File: config.mk
export PLATFORM = asap7
export DESIGN_NAME = serial_adder_mux
export DESIGN_NICKNAME = d
export VERILOG_FILES = /design/src/rtl/serial_adder_pkg.sv /design/src/rtl/fa_mux.sv /design/src/rtl/serial_adder_mux.sv
export SDC_FILE = /design/constraint.sdc
export NUM_CORES = 1
export LEC_CHECK = 0
export ABC_AREA = 1
export BUFFER_PORTS_ARGS = -buffer_cell BUFx2_ASAP7_75t_R
export CAP_MARGIN = 5
export CELL_PAD_IN_SITES_DETAIL_PLACEMENT = 0
export CELL_PAD_IN_SITES_GLOBAL_PLACEMENT = 1
export CORE_MARGIN = 2
export CORE_UTILIZATION = 45
export CORNER = BC
export DETAILED_ROUTE_END_ITERATION = 7
export PLACE_DENSITY_LB_ADDON = 0.08
export SYNTH_ARGS = -nofsm -noshare
export SYNTH_HDL_FRONTEND = slang
export SYNTH_SLANG_ARGS = --single-unit
File: constraint.sdc
# times in ps, capacitances in fF
create_clock -name clk -period 190 [get_ports clk]
set_clock_uncertainty 10 [all_clocks]
set_input_delay 0 -clock clk [delete_from_list [all_inputs] [get_ports clk]]
set_output_delay 0 -clock clk [all_outputs]
set_load 0.5 [all_outputs]
File: src/rtl/serial_adder_pkg.sv
// Shared types for the bit-serial adder: FSM state encoding and counter sizing.
package serial_adder_pkg;

   typedef enum logic [1:0] {
      IDLE = 2'd0,
      RUN  = 2'd1,
      DONE = 2'd2
   } state_t;

   // Counter must be able to hold WIDTH itself, hence WIDTH+1 codes.
   function automatic int cnt_width(input int width);
      return $clog2(width + 1);
   endfunction

endpackage

File: src/rtl/fa_mux.sv
// 1-bit full adder built only from 2:1 muxes around a propagate term.
// Purely combinational; no latency, no flow control.
module fa_mux (
   input  logic a,
   input  logic b,
   input  logic cin,
   output logic sum,
   output logic cout
);

   logic p;

   assign p    = a ^ b;
   assign sum  = cin ? ~p : p;
   // Propagate passes the incoming carry; otherwise a==b and a is the carry.
   assign cout = p ? cin : a;

endmodule

File: src/rtl/serial_adder_mux.sv
// Bit-serial add/sub, LSB first, one bit per clock through a single fa_mux cell.
// done pulses WIDTH+1 cycles after start is taken; start is ignored while an operation runs.
module serial_adder_mux
   import serial_adder_pkg::*;
#(
   parameter int WIDTH = 8
) (
   input  logic             clk,
   input  logic             rst_n,
   input  logic             start,
   input  logic             sub,
   input  logic [WIDTH-1:0] a,
   input  logic [WIDTH-1:0] b,
   output logic             busy,
   output logic             done,
   output logic [WIDTH-1:0] s,
   output logic             c,
   output logic             ovf
);

   localparam int               CNT_W    = cnt_width(WIDTH);
   localparam logic [CNT_W-1:0] LAST_BIT = CNT_W'(WIDTH - 1);

   state_t           state;
   state_t           state_nxt;
   logic [WIDTH-1:0] op_a;
   logic [WIDTH-1:0] op_b;
   logic [WIDTH-1:0] s_shift;
   logic [WIDTH-1:0] s_shift_nxt;
   logic [CNT_W-1:0] cnt;
   logic             carry;
   logic             c_msb_in;
   logic             sum_bit;
   logic             cout_bit;
   logic             load;
   logic             step;
   logic             finish;
   logic             busy_nxt;

   fa_mux u_fa (
      .a    (op_a[0]),
      .b    (op_b[0]),
      .cin  (carry),
      .sum  (sum_bit),
      .cout (cout_bit)
   );

   always_ff @(posedge clk) begin
      if (!rst_n) begin
         state <= IDLE;
      end else begin
         state <= state_nxt;
      end
   end

   always_comb begin
      state_nxt = state;
      case (state)
         IDLE:    if (start) state_nxt = RUN;
         RUN:     if (cnt == LAST_BIT) state_nxt = DONE;
         DONE:    state_nxt = start ? RUN : IDLE;
         default: state_nxt = IDLE;
      endcase
   end

   // busy stays low in the cycle after DONE so it never overlaps the done pulse.
   always_comb begin
      load   = 1'b0;
      step   = 1'b0;
      finish = 1'b0;
      case (state)
         IDLE: load = start;
         RUN:  step = 1'b1;
         DONE: begin
            finish = 1'b1;
            load   = start;
         end
         default: ;
      endcase
      busy_nxt = (state_nxt == RUN) && !finish;
   end

   always_comb begin
      s_shift_nxt            = s_shift >> 1;
      s_shift_nxt[WIDTH-1]   = sum_bit;
   end

   // Subtraction is a + ~b + 1: invert b on load and seed the carry with sub.
   always_ff @(posedge clk) begin
      if (!rst_n) begin
         op_a     <= '0;
         op_b     <= '0;
         s_shift  <= '0;
         cnt      <= '0;
         carry    <= 1'b0;
         c_msb_in <= 1'b0;
      end else if (load) begin
         op_a  <= a;
         op_b  <= b ^ {WIDTH{sub}};
         carry <= sub;
         cnt   <= '0;
      end else if (step) begin
         op_a    <= op_a >> 1;
         op_b    <= op_b >> 1;
         s_shift <= s_shift_nxt;
         carry   <= cout_bit;
         cnt     <= cnt + CNT_W'(1);
         if (cnt == LAST_BIT) begin
            c_msb_in <= carry;
         end
      end
   end

   always_ff @(posedge clk) begin
      if (!rst_n) begin
         busy <= 1'b0;
         done <= 1'b0;
         s    <= '0;
         c    <= 1'b0;
         ovf  <= 1'b0;
      end else begin
         busy <= busy_nxt;
         done <= finish;
         if (finish) begin
            s   <= s_shift;
            c   <= carry;
            ovf <= c_msb_in ^ carry;
         end
      end
   end

endmodule

File: asap7_excerpts/config.mk
# Some lines of asap7/config.mk
# The design's config.mk overrides what is set with ?=.
export DONT_USE_CELLS          = *x1p*_ASAP7* *xp*_ASAP7*
export DONT_USE_CELLS          += SDF* ICG*
export IO_PLACER_H             ?= M4
export IO_PLACER_V             ?= M5
export MIN_ROUTING_LAYER       ?= M2
export MIN_CLK_ROUTING_LAYER   ?= M4
export MAX_ROUTING_LAYER       ?= M7
File: asap7_excerpts/tech.lef
# Some lines of asap7/lef/asap7_tech_1x_201209.lef
LAYER M1
  TYPE ROUTING ;
  DIRECTION VERTICAL ;
  PITCH 0.036 ;
  WIDTH 0.018 ;
END M1
LAYER M2
  TYPE ROUTING ;
  DIRECTION HORIZONTAL ;
  WIDTH 0.018 ;
  PITCH 0.045 0.036 ;
END M2
LAYER M3
  TYPE ROUTING ;
  DIRECTION VERTICAL ;
  PITCH 0.036 ;
  WIDTH 0.018 ;
END M3
LAYER M4
  TYPE ROUTING ;
  DIRECTION HORIZONTAL ;
  PITCH 0.048 ;
  WIDTH 0.024 ;
END M4
LAYER M5
  TYPE ROUTING ;
  DIRECTION VERTICAL ;
  PITCH 0.048 ;
  WIDTH 0.024 ;
END M5
LAYER M6
  TYPE ROUTING ;
  DIRECTION HORIZONTAL ;
  PITCH 0.064 ;
  WIDTH 0.032 ;
END M6
LAYER M7
  TYPE ROUTING ;
  DIRECTION VERTICAL ;
  PITCH 0.064 ;
  WIDTH 0.032 ;
  TYPE ROUTING ;
  DIRECTION VERTICAL ;
END M7
# Some lines of asap7/lef/asap7sc7p5t_28_R_1x_220121a.lef
SITE asap7sc7p5t
  CLASS CORE ;
  SIZE 0.054 BY 0.270 ;
END asap7sc7p5t
File: asap7_excerpts/setRC.tcl
# Some lines of asap7/setRC.tcl
# Resistance in kohm and capacitance in fF, per um of wire. Final timing uses extracted values instead.
set_layer_rc -layer M2 -resistance 4.62311E-02 -capacitance 1.84542E-01
set_layer_rc -layer M3 -resistance 3.63251E-02 -capacitance 1.53955E-01
set_layer_rc -layer M4 -resistance 2.03083E-02 -capacitance 1.89434E-01
set_layer_rc -layer M5 -resistance 1.93005E-02 -capacitance 1.71593E-01
set_layer_rc -layer M6 -resistance 1.18619E-02 -capacitance 1.76146E-01
set_layer_rc -layer M7 -resistance 1.25311E-02 -capacitance 1.47030E-01
set_wire_rc -signal -resistance 3.23151E-02 -capacitance 1.73323E-01
set_wire_rc -clock -resistance 5.13971E-02 -capacitance 1.44549E-01
File: asap7_excerpts/cells.lib
/* Parts of the Liberty data used for synthesis and timing (excerpt, values as in the source). It
   holds, for a selection of cell families, the type with the most total area after synthesis. Some
   cells of the worst setup path after layout are included. Some of that path's arcs have their
   delay table, with only the index points near the path's slews and loads. All files have the units
   and conditions of the first. Other cells, attributes and tables are omitted. */
/* asap7/lib/NLDM/asap7sc7p5t_AO_RVT_FF_nldm_211120.lib.gz */
library (asap7sc7p5t_AO_RVT_FF_nldm_211120) {
  delay_model : table_lookup;
  capacitive_load_unit (1,ff);
  leakage_power_unit : "1pW";
  time_unit : "1ps";
  voltage_unit : "1V";
  nom_temperature : 0;
  nom_voltage : 0.77;
  operating_conditions (PVT_0P77V_0C) {
    process : 1;
    temperature : 0;
    voltage : 0.77;
  }
  cell (AOI21x1_ASAP7_75t_R) {
    area : 0.11664;
    leakage_power () {
      value : 80.7926;
    }
    pin (Y) {
      direction : output;
      function : "(!A1 * !B) + (!A2 * !B)";
    }
    pin (A1) {
      direction : input;
      capacitance : 1.23979;
    }
    pin (A2) {
      direction : input;
      capacitance : 1.08977;
    }
    pin (B) {
      direction : input;
      capacitance : 1.24162;
    }
  }
}
/* asap7/lib/NLDM/asap7sc7p5t_INVBUF_RVT_FF_nldm_220122.lib.gz */
library (asap7sc7p5t_INVBUF_RVT_FF_nldm_211120) {
  lu_table_template (delay_template_7x7_x1) {
    variable_1 : input_net_transition;
    variable_2 : total_output_net_capacitance;
  }
  cell (BUFx2_ASAP7_75t_R) {
    area : 0.0729;
    pin (Y) {
      direction : output;
      function : "A";
      timing () {
        related_pin : "A";
        timing_sense : positive_unate;
        timing_type : combinational;
        cell_rise (delay_template_7x7_x1) {
          index_1 ("5, 10, 20");
          index_2 ("1.44, 2.88, 5.76");
          values ( \
            "12.833, 15.1458, 19.2469", \
            "14.375, 16.6819, 20.7855", \
            "17.1077, 19.4002, 23.4934" \
          );
        }
      }
    }
    pin (A) {
      direction : input;
      capacitance : 0.577042;
    }
  }
  cell (BUFx3_ASAP7_75t_R) {
    area : 0.08748;
    pin (Y) {
      direction : output;
      function : "A";
      timing () {
        related_pin : "A";
        timing_sense : positive_unate;
        timing_type : combinational;
        cell_rise (delay_template_7x7_x1) {
          index_1 ("10, 20");
          index_2 ("11.52, 23.04, 46.08");
          values ( \
            "22.9715, 33.2555, 53.6453", \
            "25.6585, 35.9459, 56.3511" \
          );
        }
      }
    }
    pin (A) {
      direction : input;
      capacitance : 0.693513;
    }
  }
}
/* asap7/lib/NLDM/asap7sc7p5t_OA_RVT_FF_nldm_211120.lib.gz */
library (asap7sc7p5t_OA_RVT_FF_nldm_211120) {
  cell (OA21x2_ASAP7_75t_R) {
    area : 0.10206;
    leakage_power () {
      value : 118.393;
    }
    pin (Y) {
      direction : output;
      function : "(A1 * B) + (A2 * B)";
    }
    pin (A1) {
      direction : input;
      capacitance : 0.618357;
    }
    pin (A2) {
      direction : input;
      capacitance : 0.64849;
    }
    pin (B) {
      direction : input;
      capacitance : 0.636321;
    }
  }
}
/* asap7/lib/NLDM/asap7sc7p5t_SIMPLE_RVT_FF_nldm_211120.lib.gz */
library (asap7sc7p5t_SIMPLE_RVT_FF_nldm_250407) {
  lu_table_template (delay_template_7x7) {
    variable_1 : input_net_transition;
    variable_2 : total_output_net_capacitance;
  }
  cell (AND4x1_ASAP7_75t_R) {
    area : 0.10206;
    pin (Y) {
      direction : output;
      function : "(A * B * C * D)";
      timing () {
        related_pin : "A";
        timing_sense : positive_unate;
        timing_type : combinational;
        cell_rise (delay_template_7x7) {
          index_1 ("5, 10");
          index_2 ("0.72, 1.44");
          values ( \
            "19.0343, 21.9196", \
            "20.1919, 23.0759" \
          );
        }
      }
    }
    pin (A) {
      direction : input;
      capacitance : 0.65759;
    }
    pin (B) {
      direction : input;
      capacitance : 0.613859;
    }
    pin (C) {
      direction : input;
      capacitance : 0.612111;
    }
    pin (D) {
      direction : input;
      capacitance : 0.630056;
    }
  }
  cell (NAND2x2_ASAP7_75t_R) {
    area : 0.1458;
    pin (Y) {
      direction : output;
      function : "(!A) + (!B)";
      timing () {
        related_pin : "A";
        timing_sense : negative_unate;
        timing_type : combinational;
        cell_rise (delay_template_7x7) {
          index_1 ("10, 20, 40, 80");
          index_2 ("1.44, 2.88");
          values ( \
            "9.34862, 11.3785", \
            "12.2252, 14.6549", \
            "16.3774, 19.5022", \
            "22.4811, 26.5498" \
          );
        }
      }
    }
    pin (A) {
      direction : input;
      capacitance : 2.09909;
    }
    pin (B) {
      direction : input;
      capacitance : 2.22176;
    }
  }
  cell (OR2x2_ASAP7_75t_R) {
    area : 0.08748;
    pin (Y) {
      direction : output;
      function : "(A) + (B)";
      timing () {
        related_pin : "B";
        timing_sense : positive_unate;
        timing_type : combinational;
        cell_rise (delay_template_7x7) {
          index_1 ("10, 20, 40, 80");
          index_2 ("1.44, 2.88, 5.76");
          values ( \
            "15.043, 17.3886, 21.5341", \
            "17.8193, 20.1622, 24.3099", \
            "21.6832, 24.0893, 28.3038", \
            "26.7702, 29.2902, 33.576" \
          );
        }
      }
    }
    pin (A) {
      direction : input;
      capacitance : 0.574119;
    }
    pin (B) {
      direction : input;
      capacitance : 0.572042;
    }
  }
}
/* asap7/lib/NLDM/asap7sc7p5t_SEQ_RVT_FF_nldm_220123.lib */
library (asap7sc7p5t_SEQ_RVT_FF_nldm_220123) {
  lu_table_template (delay_template_7x7) {
    variable_1 : input_net_transition;
    variable_2 : total_output_net_capacitance;
  }
  cell (DFFHQNx1_ASAP7_75t_R) {
    area : 0.2916;
    leakage_power () {
      value : 150.698;
    }
    pin (QN) {
      direction : output;
      function : "IQN";
    }
    pin (CLK) {
      direction : input;
      capacitance : 0.52201;
    }
    pin (D) {
      direction : input;
      capacitance : 0.62135;
    }
    ff (IQN,IQNN) {
      clocked_on : "CLK";
      next_state : "!D";
    }
  }
  cell (DFFHQNx2_ASAP7_75t_R) {
    area : 0.30618;
    pin (QN) {
      direction : output;
      function : "IQN";
      timing () {
        related_pin : "CLK";
        timing_sense : non_unate;
        timing_type : rising_edge;
        cell_fall (delay_template_7x7) {
          index_1 ("20, 40");
          index_2 ("2.88, 5.76, 11.52");
          values ( \
            "48.2708, 54.794, 64.5851", \
            "52.2227, 58.7419, 68.5314" \
          );
        }
      }
    }
    pin (CLK) {
      direction : input;
      capacitance : 0.521959;
    }
    pin (D) {
      direction : input;
      capacitance : 0.621553;
    }
    ff (IQN,IQNN) {
      clocked_on : "CLK";
      next_state : "!D";
    }
  }
}
-- Use of the excerpt's cells after synthesis
- cells by type (cell ; number ; area (µm²)):
    DFFHQNx1 ; 44 ; 12.830
    AOI21x1 ; 22 ; 2.566
    OA21x2 ; 16 ; 1.633
    OR2x2 ; 4 ; 0.350
    NAND2x2 ; 2 ; 0.292
    BUFx3 ; 3 ; 0.262
    BUFx2 ; 3 ; 0.219
    AND4x1 ; 1 ; 0.102
    other types (21) ; 131 ; 12.976
    all cells ; 226 ; 31.230

-- Cell delays on the worst setup path of the routed design
Extracted parasitics: loads include the wires, and delays are computed at the effective capacitance, not at the whole load.
- path kind: register to register
- clock arrival at the launching flip-flop: 39.8 ps
- arc by arc (cell ; pins ; edge in and out ; input wire delay (ps) ; input slew (ps) ; fanout ; load (fF) ; arc delay (ps)):
    DFFHQNx2 ; CLK to QN ; rise to fall ; 0.0 ; 29.5 ; 4 ; 6.31 ; 57.4
    NAND2x2 ; A to Y ; fall to rise ; 0.4 ; 30.6 ; 2 ; 2.80 ; 17.0
    BUFx3 ; A to Y ; rise to rise ; 0.2 ; 18.5 ; 14 ; 16.13 ; 27.4
    OR2x2 ; B to Y ; rise to rise ; 2.1 ; 38.7 ; 1 ; 0.61 ; 20.0
    BUFx2 ; A to Y ; rise to rise ; 0.0 ; 6.4 ; 1 ; 0.86 ; 12.3
    AND4x1 ; A to Y ; rise to rise ; 0.1 ; 5.9 ; 1 ; 0.84 ; 19.7
    BUFx2 ; A to Y ; rise to rise ; 0.1 ; 11.2 ; 1 ; 0.68 ; 13.5
- data arrival time: 210.1 ps
- required time: 215.1 ps
- setup slack: 5.0 ps

==> results by group <==
Global routing
  • First-pass GRT wire length: 977 um
  • Grt total ovfl: 0
  • Largest net degree at the start of global routing: 19
  • Vias in the first global route: 2147
  • Aggregate global-route resource usage: 0.0493

Yosys
  • Synth Instances: 226
  • Main flop type after synthesis: DFFHQNx1
  • Ys async rst share: 0
  • Cell variety after synth: 29
  • Post-synthesis sequential area ratio: 0.411
  • Average cell area after synthesis: 0.138 sq um
  • Post-Syn Area: 31.2 sq um
  • Top cell type's share of synthesized area: 0.411
  • Synth area leaders: DFFHQNx1 (41%), AOI21x1 (8.2%), OA21x2 (5.2%), NAND2x1 (4.5%), NOR2x2 (4.2%)
  • Synth Register Bits: 44
  • Mapped Nets: 246
  • Synthesis Warnings: 1
  • Leading area contributor after synthesis: DFFHQNx1

Power and ir drop
  • Leakage: 0.0240 uW
  • Switching share of power: 0.275
  • Worst IR drop on VDD: 6.02 mV
  • Pwr dens: 20500 nW/um^2
  • Internal power: 599 uW
  • PnR Total Power: 826 uW
  • Comb pwr share: 0.240
  • Sw power: 227 uW
  • Clock network power share: 0.284
  • Seq pwr share: 0.475

Placement
  • Buffers on Ports: 31
  • Post-detail-place hpwl: 394 um
  • GPL Wtd Cong: 0.528
  • Dpl ws: 15.5 ps

STA
  • Final Max Tran Viols: 0
  • Tcrit/Tclk final: 0.974
  • F_max: 5410 MHz
  • Endpoints failing setup: 0
  • Crit path time final: 185 ps
  • Unrepaired setup endpoints after global routing: no
  • Worst slew pin tran: 46.9 ps
  • Setup TNS: 0 ps
  • PnR worst setup slack: 5.03 ps
  • Max-slew headroom: 0.853
  • Final Hold Vio Count: 0

Finish
  • Most common cell after layout, fill and taps aside: BUFx2
  • Nets: 343
  • Antenna cells: 0
  • Layout area overhead: 28.9%
  • Reg area: 12.8 sq um
  • Multi-input gate area: 15.7 sq um
  • Layout cell share with drive strength beyond 1: 0.503
  • Filler cells: 393
  • Most frequent cells in the layout: BUFx2 (97), DFFHQNx1 (43), INVx1 (26), AOI21x1 (22)

Worst setup path
  • CP arrival: 210 ps
  • CP Cell Sequence: NAND2x2, BUFx3, OR2x2, BUFx2, AND4x1, BUFx2
  • R2R Setup Slk: 5 ps
  • Critical Path Most Common Cell: BUFx2
  • Worst-path cell with the longest stage delay: DFFHQNx2
  • Worst Path Max Fanout: 14
  • CP endpoint kind: flip-flop
  • Reg-to-reg endpoint: op_a[7]
  • Worst path required time: 215 ps
  • Crit Path Class: flip-flop to flip-flop
  • R2R Path Start: state[0]
  • CP startpoint kind: flip-flop
  • Reg2reg path depth: 6
  • Crit-path max cell delay: 57 ps

Run
  • Max-cap violations: 0

CTS
  • Total CTS buffers: 5
  • Root buf cell: BUFx2
  • Clk pin slew, worst setup/hold paths: 30 ps
  • CTS tree: done
  • CTS Sinks: 44
  • # H-tree levels: 2
  • Skew-Pair Late Insertion Delay: 40 ps
  • Post-CTS setup buffers: 0
  • Max clock buf depth: 2

Run status
  • Outcome: complete, no violations

Routing
  • Drt wl/cell: 1.50 um
  • Vias/cell: 5.67
  • M2 Wirelength: 245 um
  • Detail Route Antenna Nets: 0
  • Final wirelength: 577 um
  • Detailed Route Iter0 Violations: 48
  • Detailed Routing Iterations Pass 1: 2
  • DRC Markers: 0
  • DR WL M4: 33 um
  • M3 wire len: 273 um
  • Via Count: 2178

Min path
  • Hold Crit Class: primary input to flip-flop
  • Min-delay src: a[6]
  • Endpoint, Worst Hold: op_a[6]
  • Hold Crit Depth: 6

Floorplan
  • Die W: 12.3 um
  • Row Count: 30
  • Die Y: 12.3 um
  • Core footprint: 66.9 sq um
  • Top Ports: 32
  • Die area: 152 sq um
  • Initial core utilization: 0.467
how the worst max path moves through the flow:
stage | startpoint | endpoint | slack (ps) | cells past startpoint
2_1_floorplan | state[0] | op_a[5] | 20 | 6
3_3_place_gp | state[0] | op_b[7] | 17 | 5
3_5_place_dp | state[0] | op_b[7] | 16 | 5
4_1_cts | state[0] | op_a[7] | 4 | 6
5_1_grt | state[0] | op_a[7] | 0.8 | 6
6_report | state[0] | op_a[7] | 5 | 6
registers in the layout, summed over array words and instances (netlist names):
register,flops
busy,1
c,1
c_msb_in,1
carry,1
cnt,4
done,1
op_a,8
op_b,8
ovf,1
s,8
s_shift,8
state,2
cell type report:
type | instances | share of cell area
well taps | 60 | 0.0435
flip-flops and latches | 44 | 0.319
clock buffers | 8 | 0.0235
repair buffers | 101 | 0.189
inverters | 30 | 0.0355
multi-input cells | 141 | 0.389
through the flow:
step | std cells | area [sq um] | hold slack (ps) | utilization
2_1_floorplan | 226 | 31.2 | -5.61 | -
3_3_place_gp | 315 | 34.8 | 9.15 | 0.521
3_5_place_dp | 315 | 34.8 | 9.34 | 0.521
4_1_cts | 384 | 40.2 | 1.62 | 0.601
5_1_grt | 384 | 40.3 | 2.00 | 0.602
6_report | 384 | 40.3 | 2.20 | 0.602
Yosys cell counts (2+ instances only):
master and count:
BUFx3 3, OAI22x1 2, AO21x1 7, DFFHQNx1 44, AOI211x1 2, BUFx2 3, AO22x1 8, AND2x2 2
BUFx6f 3, NOR2x1 13, AND3x1 10, NAND2x1 16, NOR2x2 9, OA21x2 16, OR2x2 4, OAI21x1 9
AO21x2 7, INVx2 2, XOR2x2 8, INVx1 26, NAND3x1 2, NAND2x2 2, AOI21x1 22
routing by layer:
layer  up-vias  global-route usage  share of wire
M1         929                   -              -
M2        1155               0.112           0.42
M3          68              0.0970           0.47
M4          26              0.0171          0.057
M5           0              0.0143          0.043
M6           0                   0              0
M7           -                   0              0
power groups by stage:
| stage | registers (uW) | clock network, uW | logic [uW] |
|---|---|---|---|
| 4_1_cts | 392 | 238 | 198 |
| 5_1_grt | 394 | 248 | 208 |
| 3_5_place_dp | 406 | 0 | 163 |
| 2_1_floorplan | 404 | 0 | 145 |
| 3_3_place_gp | 406 | 0 | 163 |
| 6_report | 393 | 235 | 198 |
critical path: cells and delay by family, from the launching register on:
family / cells / cell delay [ps]
flops: 1 / 57
simple gates: 3 / 57
buf+inv: 3 / 53
cell families after synthesis:
group                     synth area share
and+or+nand+nor                      0.191
buffers and inverters               0.0873
AOI/OAI and AO/OA                    0.265
xor gates and xnor gates            0.0462
DFF                                  0.411
repair_timing:
item                                    4_1_cts  5_1_grt
hold buffers                                 61        0
gates resized for setup                       0        1
endpoints found under the hold margin        28        0
endpoints found under the setup margin        0        1
No activity file was read; power rests on OpenSTA's default activity.
